--- src/rtl/buffet_credit_filler_if.sv ---
// buffet_credit_filler_if: source stream, buffet push and credit-return signals of the filler
interface buffet_credit_filler_if #(
   parameter int DATA_WIDTH = 32,
   parameter int IDX_WIDTH  = 8,
   parameter int SIZE       = 256
);
   localparam int CNT_W = $clog2(SIZE + 1);
   logic [DATA_WIDTH-1:0] src_data;
   logic                  src_valid;
   logic                  src_ready;
   logic [DATA_WIDTH-1:0] push_data;
   logic                  push_data_valid;
   logic                  push_data_ready;
   logic [IDX_WIDTH-1:0]  credit_in;
   logic                  credit_in_valid;
   logic                  credit_in_ready;
   logic [CNT_W-1:0]      credits_o;
   logic                  credit_ovf_o;
   modport master (
      input  src_data, src_valid, push_data_ready, credit_in, credit_in_valid,
      output src_ready, push_data, push_data_valid, credit_in_ready, credits_o, credit_ovf_o
   );
   modport slave (
      output src_data, src_valid, push_data_ready, credit_in, credit_in_valid,
      input  src_ready, push_data, push_data_valid, credit_in_ready, credits_o, credit_ovf_o
   );
endinterface

--- src/rtl/buffet_credit_filler.sv ---
// buffet_credit_filler: credit-gated producer that never pushes more words than the buffet can hold
module buffet_credit_filler #(
   parameter int DATA_WIDTH = 32,
   parameter int IDX_WIDTH  = 8,
   parameter int SIZE       = 256,
   localparam int CNT_W     = $clog2(SIZE + 1)
) (
   input  logic                   clk,
   input  logic                   reset_i,
   buffet_credit_filler_if.master bus
);
   // sum is wide enough for SIZE plus the largest credit return, so overflow is always visible
   localparam int SUM_W = ((CNT_W > IDX_WIDTH) ? CNT_W : IDX_WIDTH) + 1;
   localparam logic [CNT_W-1:0] SIZE_C = CNT_W'(SIZE);
   localparam logic [SUM_W-1:0] SIZE_S = SUM_W'(SIZE);

   typedef enum logic [1:0] {INIT, RUN, NOCRED} state_t;

   state_t                r_state, w_state_nxt;
   logic [DATA_WIDTH-1:0] r_pdata;
   logic                  r_pvalid;
   logic                  r_ovf;
   logic [CNT_W-1:0]      r_cnt, w_cnt_nxt;
   logic [SUM_W-1:0]      w_sum;
   logic                  w_crdy, w_credit, w_src_ready, w_accept, w_ovf_nxt;

   // handshakes, credit arithmetic and next state; returned credits only reach src_ready through r_cnt
   always_comb begin
      w_crdy      = r_state != INIT;
      w_credit    = bus.credit_in_valid & w_crdy;
      w_src_ready = (r_state == RUN) & (!r_pvalid | bus.push_data_ready);
      w_accept    = bus.src_valid & w_src_ready;
      w_sum       = SUM_W'(r_cnt) + (w_credit ? SUM_W'(bus.credit_in) : '0) - SUM_W'(w_accept);
      w_ovf_nxt   = w_sum > SIZE_S;
      w_cnt_nxt   = (r_state == INIT || w_ovf_nxt) ? SIZE_C : w_sum[CNT_W-1:0];
      w_state_nxt = (r_state != INIT && w_cnt_nxt == '0) ? NOCRED : RUN;
   end

   // state register; INIT holds for one cycle after reset so no word is taken before the counter is loaded
   always_ff @(posedge clk or posedge reset_i) begin
      if (reset_i) r_state <= INIT;
      else         r_state <= w_state_nxt;
   end

   // single output register: load on accept, drop valid once the buffet takes the word
   always_ff @(posedge clk or posedge reset_i) begin
      if (reset_i) begin
         r_pdata  <= '0;
         r_pvalid <= 1'b0;
      end else if (w_accept) begin
         r_pdata  <= bus.src_data;
         r_pvalid <= 1'b1;
      end else if (bus.push_data_ready) begin
         r_pvalid <= 1'b0;
      end
   end

   // credit counter with saturation at SIZE and a sticky over-return flag
   always_ff @(posedge clk or posedge reset_i) begin
      if (reset_i) begin
         r_cnt <= SIZE_C;
         r_ovf <= 1'b0;
      end else begin
         r_cnt <= w_cnt_nxt;
         r_ovf <= r_ovf | (w_crdy & w_ovf_nxt);
      end
   end

   assign bus.src_ready       = w_src_ready;
   assign bus.push_data       = r_pdata;
   assign bus.push_data_valid = r_pvalid;
   assign bus.credit_in_ready = w_crdy;
   assign bus.credits_o       = r_cnt;
   assign bus.credit_ovf_o    = r_ovf;
endmodule
--- src/flat_wrapper.sv ---
// flat-port wrapper written by rule: the top's interface ports become plain ports
module buffet_credit_filler_flat 
#(
   parameter int DATA_WIDTH = 32,
   parameter int IDX_WIDTH  = 8,
   parameter int SIZE       = 256,
   localparam int CNT_W     = $clog2(SIZE + 1)
)
  (clk, reset_i, bus_src_data, bus_src_valid, bus_push_data_ready, bus_credit_in, bus_credit_in_valid, bus_src_ready, bus_push_data, bus_push_data_valid, bus_credit_in_ready, bus_credits_o, bus_credit_ovf_o);
  buffet_credit_filler_if #(.DATA_WIDTH(DATA_WIDTH), .IDX_WIDTH(IDX_WIDTH), .SIZE(SIZE)) bus_i ();
  input  logic clk;
  input  logic reset_i;
  input wire logic [$bits(bus_i.src_data)-1:0] bus_src_data;
  input wire logic [$bits(bus_i.src_valid)-1:0] bus_src_valid;
  input wire logic [$bits(bus_i.push_data_ready)-1:0] bus_push_data_ready;
  input wire logic [$bits(bus_i.credit_in)-1:0] bus_credit_in;
  input wire logic [$bits(bus_i.credit_in_valid)-1:0] bus_credit_in_valid;
  output wire logic [$bits(bus_i.src_ready)-1:0] bus_src_ready;
  output wire logic [$bits(bus_i.push_data)-1:0] bus_push_data;
  output wire logic [$bits(bus_i.push_data_valid)-1:0] bus_push_data_valid;
  output wire logic [$bits(bus_i.credit_in_ready)-1:0] bus_credit_in_ready;
  output wire logic [$bits(bus_i.credits_o)-1:0] bus_credits_o;
  output wire logic [$bits(bus_i.credit_ovf_o)-1:0] bus_credit_ovf_o;
  assign bus_i.src_data = bus_src_data;
  assign bus_i.src_valid = bus_src_valid;
  assign bus_i.push_data_ready = bus_push_data_ready;
  assign bus_i.credit_in = bus_credit_in;
  assign bus_i.credit_in_valid = bus_credit_in_valid;
  assign bus_src_ready = bus_i.src_ready;
  assign bus_push_data = bus_i.push_data;
  assign bus_push_data_valid = bus_i.push_data_valid;
  assign bus_credit_in_ready = bus_i.credit_in_ready;
  assign bus_credits_o = bus_i.credits_o;
  assign bus_credit_ovf_o = bus_i.credit_ovf_o;
  buffet_credit_filler #(.DATA_WIDTH(DATA_WIDTH), .IDX_WIDTH(IDX_WIDTH), .SIZE(SIZE)) u_core (.clk(clk), .reset_i(reset_i), .bus(bus_i));
endmodule
--- config.mk ---
export PLATFORM = ihp-sg13g2
export DESIGN_NAME = buffet_credit_filler_flat
export DESIGN_NICKNAME = d
export VERILOG_FILES = /design/src/rtl/buffet_credit_filler_if.sv /design/src/rtl/buffet_credit_filler.sv /design/src/flat_wrapper.sv
export SDC_FILE = /design/constraint.sdc
export NUM_CORES = 1
export LEC_CHECK = 0
export BUFFER_PORTS_ARGS = -buffer_cell sg13g2_buf_2
export CELL_PAD_IN_SITES_DETAIL_PLACEMENT = 1
export CELL_PAD_IN_SITES_GLOBAL_PLACEMENT = 1
export CORE_ASPECT_RATIO = 2
export CORE_MARGIN = 30
export CORE_UTILIZATION = 44
export DETAILED_ROUTE_END_ITERATION = 7
export PLACE_DENSITY_LB_ADDON = 0.1
export SLEW_MARGIN = 0
export SYNTH_ARGS = -nofsm -noshare
export SYNTH_HDL_FRONTEND = slang
export SYNTH_SLANG_ARGS = --single-unit
--- constraint.sdc ---
create_clock -name clk -period 3.5 [get_ports clk]
set_input_delay 0.7 -clock clk [delete_from_list [all_inputs] [get_ports clk]]
set_output_delay 0.7 -clock clk [all_outputs]
set_load 0.02 [all_outputs]
== Word-level counts from Yosys, hierarchy flattened ==
Cells that the tools add are included.

* Word-level logic and storage cells: 27
* Output and inout bits: 45
* Bits of input ports: 45
* Bits in registers: 45

* Equal/unequal tests: 1
* Bitwise logic cells: 6
* Magnitude comparators: 1
* $add $sub $neg: 2
* Mux-type cells: 5
* Reductions and logical operators: 7

{| class="wikitable"
|+ Operator list
! operator !! number
|-
| $add A9 B10 Y10 || 1
|-
| $gt A10 B9 Y1 const B || 1
|-
| $sub A10 B1 Y10 || 1
|-
| $logic_not A9 Y1 || 1
|-
| $mux W9 || 1
|-
| $mux W8 || 1
|-
| $and A1 B1 Y1 || 4
|-
| $reduce_bool A2 Y1 || 2
|-
| $eq A2 B1 Y1 const B || 1
|-
| $logic_not A2 Y1 || 1
|-
| $mux W1 || 2
|-
| $mux W2 || 1
|-
| $or A1 B1 Y1 || 2
|-
| $logic_and A1 B1 Y1 || 1
|-
| $logic_not A1 Y1 || 1
|-
| $logic_or A1 B1 Y1 || 1
|}

== Logic depth before layout (Yosys ltp) ==
Gate-level depths: netlist of run 1.

* Depth in word-level cells: 11
* Mapped depth: 14
* Mapped depth without buffers: 11

== Least setup slack after synthesis of run 1 ==
No wires, ideal clock.

* Path type: input -> register
* Start: input bus_credit_in_valid
* End: register u_core.r_cnt[4], in the netlist u_core.bus.credits_o[4]
* Stages on the path: 13
* Library setup time: 140 ps
* Slack: 1150 ps
* Arrival time: 2210 ps
* Data required time: 3360 ps
* Path buffers: 3
* Cell sequence: o21ai_1 -> buf_2 -> or2_1 -> buf_8 -> nand3_1 -> a221oi_1 -> a221oi_1 -> buf_4 -> o21ai_1 -> mux2_1 -> a21oi_2 -> nor2_2 -> nor4_1

* Longest elaborated chain between the ends: 7

{| class="wikitable"
|+ Ends and longest elaborated chain
! item !! line !! source
|-
| from (decl) || flat_wrapper.sv:17 || <nowiki>input wire logic [$bits(bus_i.credit_in_valid)-1:0] bus_credit_in_valid;</nowiki>
|-
| $and A1 B1 Y1 (*) || buffet_credit_filler.sv:30 || <nowiki>w_credit = bus.credit_in_valid & w_crdy;</nowiki>
|-
| $mux W8 (*) || buffet_credit_filler.sv:33 || <nowiki>w_sum = SUM_W'(r_cnt) + (w_credit ? SUM_W'(bus.credit_in) : '0) - SUM_W'(w_accept);</nowiki>
|-
| $add A9 B10 Y10 (*) || buffet_credit_filler.sv:33 ||
|-
| $sub A10 B1 Y10 (*) || buffet_credit_filler.sv:33 ||
|-
| $gt A10 B9 Y1 || buffet_credit_filler.sv:34 || <nowiki>w_ovf_nxt = w_sum > SIZE_S;</nowiki>
|-
| $logic_or A1 B1 Y1 || buffet_credit_filler.sv:35 || <nowiki>w_cnt_nxt = (r_state == INIT || w_ovf_nxt) ? SIZE_C : w_sum[CNT_W-1:0];</nowiki>
|-
| $mux W9 (*) || buffet_credit_filler.sv:35 ||
|-
| named net u_core.w_cnt_nxt[4] || buffet_credit_filler.sv:23 || <nowiki>logic [CNT_W-1:0] r_cnt, w_cnt_nxt;</nowiki>
|-
| to (signal assigned) || buffet_credit_filler.sv:64 || <nowiki>r_cnt <= w_cnt_nxt;</nowiki>
|-
| to (decl) || buffet_credit_filler.sv:23 ||
|}

Mark *: on every way through the listed nets, which the timed path passes. The rest lies on a longest branch.
A chain may end at the register's enable or synchronous reset.

== Final worst setup path of run 1 ==
* Start: input bus_credit_in_valid
* End: register u_core.r_cnt[7], in the netlist u_core.bus.credits_o[7]

The elaborated chain is that of the path after synthesis.

==> metrics.md, run 1 <==
| Metric | Value |
|---|---|
| Share of cells above drive strength 1 | 25.5% |
| Vias per Instance | 6.18 |
| PwrDens | 347 mW/mm² |
| Largest net degree at the start of global routing | 9 |
| Worst R2R Path Depth | 13 |
| Fin area | 0.00592 mm² |
| Count of final setup violators | 0 |
| Min Tclk post-route | 2.77 ns |
| Max Slew Vio Count | 0 |
| Crit path max fanout | 8 |
| Reg-to-reg endpoint | u_core.bus.credits_o[7] |
| Dpl cells | 388 |
| Syn nets | 338 |
| Die height | 209 µm |
| Global-route wire length before repair | 19,000 µm |
| Max VDD drop | 1.38 mV |
| CTS Buffer Depth | 2 |
| Seq/Total Area, Yosys | 45.3% |
| Layout Cells excl Fill | 400 |
| Metal4 usage | 0% |
| Die area | 0.0281 mm² |
| Tapcell Cnt | 0 |
| Root Buffer | buf_8 |
| Yosys Warn Count | 1 |
| Filler cell count | 774 |
| FF-to-FF setup slack | 0.95 ns |
| Post-synth top area cell | dfrbpq_1 |
| Final period util | 79.0% |
| RSZ-0062 raised after global routing | no |
| P_leak | 305 nW |
| Final #Nets | 444 |
| Crit path from | bus_credit_in_valid |
| Setup Buffers After CTS | 0 |
| Vias | 2,470 |
| Drt drc | 0 |
| Synth top area share | 45.3% |
| Aggregate global-route resource usage | 6.34% |
| Post-DP Area | 0.00570 mm² |
| Critical Path End Type | flip-flop |
| Critical Path RT | 3.53 ns |
| DR WL/cell | 32.2 µm |
| Ant. Diodes | 0 |
| Crit path kind | in2reg |
| Final Hold Fails | 0 |
| Status | finished clean |
| Fin Clk Skew | 0.00351 ns |
| TritonCTS clock tree | done |
| Final core utilization | 54.4% |
| Mapped Area | 0.00487 mm² |
| Relative slew slack | 83.1% |
| Setup TNS | 0 ns |
| Dominant synthesized flop cell | dfrbpq_1 |
| CTS buffer count | 9 |
| Area of the multi-input gates | 0.00245 mm² |
| Antenna violations before repair | 0 |
| Yosys cell types | 31 |
| Clock-pin slew on the worst setup and hold paths | 0.03 ns |
| CTS sink cnt | 45 |
| HP Class | reg2reg |
| Hold_sp | u_core.bus.push_data[22] |
| Startpoint types | primary input |
| Synth Register Bits | 45 |
| Die W | 134 µm |
| Busiest grt layer | Metal2 |
| Initial Util | 44.7% |
| Reg2reg start | u_core.r_state[1] |
| Metal2 Usage GRT | 18.5% |
| Worst Hold Path EP | u_core.bus.push_data[22] |
| Dpl hpwl | 11,000 µm |
| Drt initial violations | 118 |
| Reg area | 0.00220 mm² |
| Core ar. | 0.0109 mm² |
| Fmax | 0.362 GHz |
| Drt total wl | 12,900 µm |
| Final ANT Viol Nets | 0 |
| Grt Metal3 use | 8.11% |
| CTS hold repair buffers | 0 |
| Clk Latency, worst-skew pair | 0.17 ns |
| Hold path depth | 1 |
| Max-fanout violation count | 0 |
| Num ports | 90 |
| Mapped Cells | 293 |
| P&R area growth vs syn | 21.6% |
| Post-CTS sizing | 0 |
| Actual slew at the worst max-slew pin | 0.423 ns |
| Design Power | 2.06 mW |
| Congestion Overflow GR | 0 |
| Number of buffers added on ports | 89 |
| Initial DRT Pass Iterations | 4 |
| Max-cap violations | 0 |
| CP arrival | 2.79 ns |
| H-Tree Depth | 3 |
| Vias in the first global route | 2,552 |
| Synth area leaders | dfrbpq_1, mux2_1, o21ai_1 |
| Synthesized area per cell | 16.6 µm² |
| Routability cong. | 0.548 |
| Rows | 39 |
==> critical path: stages <==
cell     delay, ns
buf_2         0.09
o21ai_1       0.15
buf_1         0.24
buf_1         0.21
buf_1         0.19
o21ai_1       0.10
o21ai_1       0.08
xnor2_1       0.21
and3_1        0.17
o21ai_1       0.12
and3_1        0.15
buf_1         0.15
or2_1         0.13
nor4_1        0.10
==> layout by cell type (no fill, tap or decap), types with 5 or more instances in the layout <==
cell and instances:
a21oi_1 15, a221oi_1 6, and2_1 6, buf_1 19, buf_2 89, buf_8 9
dfrbpq_1 45, inv_1 20, mux2_1 34, nand2_1 23, nand2b_1 7, nand3_1 10
nand4_1 5, nor2_1 18, nor3_1 7, nor4_1 8, o21ai_1 28, or2_1 8
xnor2_1 13, xor2_1 5
==> state kept, by name, summed over array words and instances (netlist names) <==
signal	count
u_core.bus.credit_ovf_o	1
u_core.bus.credits_o	9
u_core.bus.push_data	32
u_core.bus.push_data_valid	1
u_core.r_state	2
==> report_power, final <==
part	switching [mW]	total [mW]	internal, mW
Combinational	0.456	0.798	0.343
Clock	0.123	0.315	0.191
Sequential	0.0687	0.943	0.874
Total	0.648	2.06	1.41
==> area by class of cell <==
cell class,count,area share (%)
multi-input combinational,218,41.4
sequential,45,37.2
timing repair buffer,108,16.0
clock buffer,9,3.58
inverter,17,1.56
clock inverter,3,0.276
==> Yosys cell counts (8+ instances only) <==
cell      number
or2_1          8
inv_1         17
mux2_1        34
nand3_1       10
nor2_1        18
buf_1         10
nand2_1       23
o21ai_1       28
dfrbpq_1      45
a21oi_1       15
nor4_1         8
xnor2_1       13
==> layer usage <==
metal / vias up / routed length, µm
Metal5: - / 0
Metal2: 1142 / 7720
Metal3: 41 / 4930
Metal1: 1287 / -
Metal4: 0 / 241
==> worst max path at each step <==
stage                              end  slack (ns)  cells past startpoint
3_5_place_dp   u_core.bus.credits_o[2]        0.57                     14
4_1_cts        u_core.bus.credits_o[7]        0.74                     14
2_1_floorplan  u_core.bus.credits_o[4]        1.15                     13
6_report       u_core.bus.credits_o[7]        0.73                     14
3_3_place_gp   u_core.bus.credits_o[7]        0.62                     14
5_1_grt        u_core.bus.credits_o[6]        0.54                     14
==> logic make-up (layout without fill, tap and decap cells) <==
group	Yosys count	in the layout	share of synthesized area, %
AO/OA/AOI/OAI	58	58	12.1
flip-flops	45	45	45.3
AND/OR/NAND/NOR	108	108	20.2
multiplexers	34	34	12.7
buffers and inverters	30	137	4.36
XOR/XNOR	18	18	5.37
==> per-stage QoR <==
| stage | hold WS [ns] | setup WS (ns) |
|---|---|---|
| 2_1_floorplan | 0.298 | 1.15 |
| 3_3_place_gp | 0.309 | 0.622 |
| 3_5_place_dp | 0.309 | 0.567 |
| 4_1_cts | 0.320 | 0.745 |
| 5_1_grt | 0.329 | 0.537 |
| 6_report | 0.316 | 0.735 |
(Power assumes the default switching activity.)
==> inputs of run 2 (changes only) <==
--- a/config.mk
+++ b/config.mk
@@ -10,7 +10,7 @@
 export CELL_PAD_IN_SITES_GLOBAL_PLACEMENT = 1
 export CORE_ASPECT_RATIO = 2
 export CORE_MARGIN = 30
-export CORE_UTILIZATION = 44
+export CORE_UTILIZATION = 41
 export DETAILED_ROUTE_END_ITERATION = 7
 export PLACE_DENSITY_LB_ADDON = 0.1
 export SLEW_MARGIN = 0
==> constraint.sdc (replaced) <==
create_clock -name clk -period 2.8 [get_ports clk]
set_input_delay 0.56 -clock clk [delete_from_list [all_inputs] [get_ports clk]]
set_output_delay 0.56 -clock clk [all_outputs]
set_load 0.02 [all_outputs]
==> run 2 against run 1 <==
  * Critical endpoint is now u_core.bus.credits_o[2]
  * Flip-flop and latch count did not move
  * Via count rose by 0.16%
  * Critical path depth fell by 3
  * Sequential power rose by 25%
  * Cell count rose by 0.75%
  * Largest cell class unchanged
  * Global-route usage fell by 0.36 points
  * Utilization fell by 3.1 points
  * Combinational power rose by 24%
  * Highest routed layer unchanged
==> metrics.md, run 2 (synthesis results as in run 1) <==
| Metric | Value |
|---|---|
| Status | finished clean |
| Setup TNS | 0 ns (unchanged) |
| Largest net degree at the start of global routing | 9 (unchanged) |
| Max stage delay on crit path | 0.42 ns (+0.18 ns) |
| Max VDD drop | 2.06 mV (+49%) |
| Clk Latency, worst-skew pair | 0.17 ns (about the same) |
| Die height | 214 µm (+2.6%) |
| Commonest non-fill, non-tap cells in the layout | buf_2, dfrbpq_1, mux2_1 |
| CTS Buffer Depth | 2 (unchanged) |
| Flip-flop count of the largest register after layout | 32 (unchanged) |
| Min Tclk post-route | 2.50 ns |
| Area of the multi-input gates | 0.00245 mm² (unchanged) |
| Clock power share | 15.3% (about the same) |
| Crit path max fanout | 8 (unchanged) |
| Relative slew slack | 82.4% (-0.75 points) |
| Tapcell Cnt | 0 (unchanged) |
| PwrDens | 431 mW/mm² (+24%) |
| Flop pwr share | 46.1% (+0.2 points) |
| Antenna violations before repair | 0 (unchanged) |
| Drt drc | 0 (unchanged) |
| Fmax | 0.400 GHz |
| Internal | 1.76 mW (+25%) |
| Critical Path End Type | flip-flop |
| Num ports | 90 (unchanged) |
| Final ANT Viol Nets | 0 (unchanged) |
| Dpl cells | 391 (+0.77%) |
| Core ar. | 0.0116 mm² (+6.6%) |
| Crit path kind | in2reg |
| Die W | 137 µm (+2.0%) |
| CP max stage cell | a221oi_1 |
| CTS hold repair buffers | 0 (unchanged) |
| Initial Util | 41.9% (-2.8 points) |
| Reg area | 0.00220 mm² (unchanged) |
| Number of buffers added on ports | 89 (unchanged) |
| Combinational fraction of design power | 38.7% (about the same) |
| Initial DRT Pass Iterations | 4 (unchanged) |
| Final #Nets | 447 (+0.68%) |
| Most common cell after layout, fill and taps aside | buf_2 |
| Vias in the first global route | 2,511 (-1.6%) |
| P_leak | 350 nW (+15%) |
| TritonCTS clock tree | done |
| Fin Clk Skew | 0.00261 ns (-0.000906 ns) |
| Filler cell count | 831 (+7.4%) |
| DR WL/cell | 31.8 µm (-1.4%) |
| CTS buffer count | 9 (unchanged) |
| Max Slew Vio Count | 0 (unchanged) |
| Max-cap violations | 0 (unchanged) |
| CP arrival | 2.52 ns (-0.27 ns) |
| Share of cells above drive strength 1 | 25.6% (+0.058 points) |
| P&R area growth vs syn | 22.1% |
| Final core utilization | 51.2% (-3.1 points) |
| Root Buffer | buf_8 |
| Drt total wl | 12,800 µm (-0.68%) |
| Layout Cells excl Fill | 403 (+0.75%) |
| Final Hold Fails | 0 (unchanged) |
| Cells along the critical path | buf_2 -> o21ai_1 -> or2_1 -> nor3_1 -> a221oi_1 -> a221oi_1 -> o21ai_1 -> mux2_1 -> a21oi_2 -> nor2_2 -> nor4_1 |
| Hold WS | 0.315 ns (-0.00163 ns) |
| Drt initial violations | 157 (+33%) |
| Rows | 40 (+2.6%) |
| HP Class | reg2reg |
| Startpoint types | primary input |
| RSZ-0062 raised after global routing | no |
| Critical Path RT | 2.82 ns (-0.71 ns) |
| Aggregate global-route resource usage | 5.98% (-0.36 points) |
| Psw | 803 µW (+24%) |
| Vias per Instance | 6.14 (-0.58%) |
| Dpl hpwl | 10,900 µm (-0.20%) |
| Count of final setup violators | 0 (unchanged) |
| Post-CTS sizing | 0 (unchanged) |
| Die area | 0.0293 mm² (+4.6%) |
| Vias | 2,474 (+0.16%) |
| Final period util | 89.3% |
| Max-fanout violation count | 0 (unchanged) |
| CTS sink cnt | 45 (unchanged) |
| Clock-pin slew on the worst setup and hold paths | 0.03 ns (about the same) |
| Global-route wire length before repair | 19,000 µm (unchanged) |
| Congestion Overflow GR | 0 (unchanged) |
| Routability cong. | 0.570 (+4.0%) |
| Sw frac | 31.3% (-0.20 points) |
| Ant. Diodes | 0 (unchanged) |
| Setup Buffers After CTS | 0 (unchanged) |
| H-Tree Depth | 3 (unchanged) |
| Actual slew at the worst max-slew pin | 0.442 ns (+0.0189 ns) |
## run 2: changes by cell type in the layout (fill, tap and decap cells not counted)
cell,change
buf_1,+2
buf_2,+1
## run 2: through the flow
stage / instance area [µm²] / total power [mW] / setup slack (ns)
6_report: 5950 / 2.56 / 0.301
2_1_floorplan: 4870 / 1.86 / 0.590
4_1_cts: 5950 / 2.59 / 0.319
3_5_place_dp: 5720 / 2.19 / 0.141
5_1_grt: 5950 / 2.72 / 0.105
3_3_place_gp: 5720 / 2.17 / 0.243
## run 2: cell type report
type	instances	area share, %
multi-input combinational	218	41.2
sequential	45	37.1
timing repair buffer	111	16.3
clock buffer	9	3.57
inverter	17	1.56
clock inverter	3	0.275
## run 2: worst max-delay path: cells and delay by family
family / cells / cell delay, ns
AO/OA/AOI/OAI: 5 / 1.06
buffers and inverters: 1 / 0.09
multiplexers: 1 / 0.20
AND/OR/NAND/NOR: 4 / 0.61
## run 2: per-layer routing
layer   global-route usage (%)  wire (µm)
Metal4                       0        236
Metal3                    8.24       5180
Metal5                       0          0
Metal2                    16.8       7380
## run 2: worst paths after layout
check	to	cells past startpoint	from	slack, ns
min in group asynchronous	u_core.bus.push_data[26]	2	reset_i	0.75
worst max-delay path	u_core.bus.credits_o[2]	11	bus_credit_in_valid	0.30
max in group asynchronous	u_core.bus.push_data[10]	5	reset_i	1.45
worst min-delay path	u_core.bus.push_data[26]	1	u_core.bus.push_data[26]	0.31
worst max register to register	u_core.bus.credits_o[2]	11	u_core.r_state[1]	0.45
worst min register to register	u_core.bus.push_data[26]	1	u_core.bus.push_data[26]	0.31
## run 2: power by group through the flow
stage	clock [mW]	sequential (mW)	combinational, mW
2_1_floorplan	0	1.25	0.611
3_3_place_gp	0	1.19	0.984
3_5_place_dp	0	1.19	1.00
4_1_cts	0.400	1.19	1.01
5_1_grt	0.424	1.20	1.10
6_report	0.391	1.18	0.992
==> inputs of run 3 (changes only) <==
--- a/config.mk
+++ b/config.mk
@@ -5,12 +5,13 @@
 export SDC_FILE = /design/constraint.sdc
 export NUM_CORES = 1
 export LEC_CHECK = 0
+export ABC_AREA = 1
 export BUFFER_PORTS_ARGS = -buffer_cell sg13g2_buf_2
 export CELL_PAD_IN_SITES_DETAIL_PLACEMENT = 1
 export CELL_PAD_IN_SITES_GLOBAL_PLACEMENT = 1
 export CORE_ASPECT_RATIO = 2
 export CORE_MARGIN = 30
-export CORE_UTILIZATION = 41
+export CORE_UTILIZATION = 39
 export DETAILED_ROUTE_END_ITERATION = 7
 export PLACE_DENSITY_LB_ADDON = 0.1
 export SLEW_MARGIN = 0
==> run 3 against run 2 <==
  * Setup slack better by 0.088 ns
  * Flip-flop and latch count stayed put
  * Highest routed layer unchanged
  * Register-to-register slack gained 0.15 ns
  * Utilization shrank 0.46 points
  * Sequential power shrank 8%
  * Critical path type unchanged
==> metrics.md, run 3 <==
| Metric | Value |
|---|---|
| Status | finished clean |
| HP Class | reg2reg |
| Synth top area share | 56.0% (+11 points) |
| Yosys Warn Count | 1 (unchanged) |
| Crit path max fanout | 8 (unchanged) |
| Aggregate global-route resource usage | 4.80% (-1.2 points) |
| Post-DP Area | 0.00478 mm² (-16%) |
| Top post-synthesis cells by count | dfrbpq_1, mux2_1, nand2_1 |
| CTS hold repair buffers | 0 (unchanged) |
| Max VDD drop | 4.77 mV (+130%) |
| Critical Path RT | 2.84 ns (+0.02 ns) |
| Rows | 37 (-7.5%) |
| Initial Util | 39.9% (-2.0 points) |
| Min Tclk post-route | 2.41 ns (-0.0882 ns) |
| CTS buffer count | 9 (unchanged) |
| Congestion Overflow GR | 0 (unchanged) |
| Global-route wire length before repair | 13,200 µm (-30%) |
| Commonest non-fill, non-tap cells in the layout | buf_2, dfrbpq_1, mux2_1 |
| Count leader, synth | dfrbpq_1 |
| Synth area leaders | dfrbpq_1, mux2_1, nand2_1 |
| Count of final setup violators | 0 (unchanged) |
| Ant. Diodes | 0 (unchanged) |
| Detail Route Metal4 WL | 6 µm (-97%) |
| Synthesized area per cell | 19.8 µm² (+19%) |
| Flip-flop count of the largest register after layout | 32 (unchanged) |
| Die height | 202 µm (-5.6%) |
| Mapped Area | 0.00394 mm² (-19%) |
| DR WL/cell | 30.2 µm (-4.8%) |
| WL Metal2 | 5580 µm (-24%) |
| CP arrival | 2.45 ns (-0.07 ns) |
| Drt total wl | 9280 µm (-27%) |
| Die area | 0.0265 mm² (-9.7%) |
| P_leak | 308 nW (-12%) |
| RSZ-0062 raised after global routing | no |
| Fmax | 0.415 GHz (+3.7%) |
| Final period util | 86.1% (-3.1 points) |
| Critical Path End Type | flip-flop |
| Fin area | 0.00501 mm² (-16%) |
| Clock-pin slew on the worst setup and hold paths | 0.03 ns (about the same) |
| CTS sink cnt | 45 (unchanged) |
| Drt initial violations | 72 (-54%) |
| Final core utilization | 50.8% (-0.46 points) |
| PwrDens | 435 mW/mm² (+0.76%) |
| Antenna violations before repair | 0 (unchanged) |
| Vias | 1,576 (-36%) |
| Core ar. | 0.00987 mm² (-15%) |
| Most common cell after layout, fill and taps aside | buf_2 |
| Worst Setup Slack, final | 0.389 ns (+0.0882 ns) |
| Num ports | 90 (unchanged) |
| Drt drc | 0 (unchanged) |
| Routability cong. | 0.541 (-5.1%) |
| Actual slew at the worst max-slew pin | 0.226 ns (-0.217 ns) |
| Dpl hpwl | 8020 µm (-27%) |
| Startpoint types | primary input |
| Setup TNS | 0 ns (unchanged) |
| Yosys cell types | 25 (-19%) |
| Crit path kind | in2reg |
| Clk Latency, worst-skew pair | 0.17 ns (about the same) |
| Initial DRT Pass Iterations | 4 (unchanged) |
| Seq/Total Area, Yosys | 56.0% (+11 points) |
| Max Slew Vio Count | 0 (unchanged) |
| Die W | 131 µm (-4.4%) |
| Vias in the first global route | 1,697 (-32%) |
| Max-fanout violation count | 0 (unchanged) |
| Tapcell Cnt | 0 (unchanged) |
| Final Hold Fails | 0 (unchanged) |
| Hold WS | 0.290 ns (-0.0246 ns) |
| Mapped Cells | 199 (-32%) |
| Post-CTS sizing | 0 (unchanged) |
| Largest net degree at the start of global routing | 9 (unchanged) |
| P&R area growth vs syn | 27.2% |
| Relative slew slack | 91.0% (+8.6 points) |
| Share of cells above drive strength 1 | 39.4% (+14 points) |
| Number of buffers added on ports | 89 (unchanged) |
| Dominant synthesized flop cell | dfrbpq_1 |
| Fin Clk Skew | 0.00257 ns (-0.0000322 ns) |
| Syn nets | 244 (-28%) |
| Root Buffer | buf_8 |
| Final ANT Viol Nets | 0 (unchanged) |
| Setup Buffers After CTS | 0 (unchanged) |
| Synth Register Bits | 45 (unchanged) |
| Metal3 Wirelength | 3700 µm (-29%) |
| H-Tree Depth | 3 (unchanged) |
| TritonCTS clock tree | done |
| CTS Buffer Depth | 2 (unchanged) |
| Place WS | 0.131 ns (-0.00994 ns) |
| Highest Signal Layer | Metal4 |
| Vias per Instance | 5.13 (-16%) |
| Post-synth top area cell | dfrbpq_1 |
| Max-cap violations | 0 (unchanged) |
| FF-to-FF setup slack | 0.60 ns (+0.15 ns) |
| Final #Nets | 351 (-21%) |
run 3: area by class of cell:
type | count | area (µm²)
Clock buffer | 9 | 212
Multi-Input combinational cell | 133 | 1590
Inverter | 15 | 83.5
Clock inverter | 3 | 16.3
Timing Repair Buffer | 102 | 902
Fill cell | 674 | 4860
Sequential cell | 45 | 2200
run 3: through the flow:
stage / cells / total power, mW
after floorplan: 199 / 1.60
after global placement: 295 / 1.79
after detailed placement: 295 / 1.81
after CTS: 307 / 2.21
after global routing: 307 / 2.29
final: 307 / 2.18
run 3: worst paths after layout:
path                                    startpoint                        to  depth (start not counted)
max                            bus_credit_in_valid   u_core.bus.credits_o[7]                         21
min                        u_core.bus.credit_ovf_o   u_core.bus.credit_ovf_o                          2
max reg2reg                      u_core.r_state[1]   u_core.bus.credits_o[7]                         21
min reg2reg                u_core.bus.credit_ovf_o   u_core.bus.credit_ovf_o                          2
max in group asynchronous                  reset_i  u_core.bus.push_data[16]                          4
min in group asynchronous                  reset_i  u_core.bus.push_data[13]                          2
run 3: layer usage:
layer,track usage (%),vias to the layer above
Metal1,-,902
Metal2,13.1,670
Metal3,6.79,4
Metal4,0,0
Metal5,0,-
run 3: report_power, final:
group	switching [mW]	total [mW]	internal (mW)
combinational	0.375	0.700	0.324
sequential	0.0479	1.08	1.03
clock	0.156	0.395	0.239
total	0.579	2.18	1.60
run 3: critical path, stage by stage:
cell and delay [ns]:
buf_2 0.05, nor2b_2 0.18, nand2_1 0.08, nand2_1 0.08
nand2_1 0.08, nor2b_1 0.09, o21ai_1 0.11, nand2_1 0.06
nand2_2 0.06, nand2_2 0.04, nand2_2 0.05, nand2_1 0.05
nand2_2 0.06, xor2_1 0.12, nor3_1 0.11, nand2_1 0.08
nand2b_2 0.12, nand2_1 0.06, nand3_1 0.11, buf_1 0.19
nor2_1 0.11
run 3: cell families after synthesis:
family	synth area share [%]
compound gates	2.30
xor+xnor	5.16
buf+inv	3.64
flops	56.0
mux	14.7
simple gates	18.2
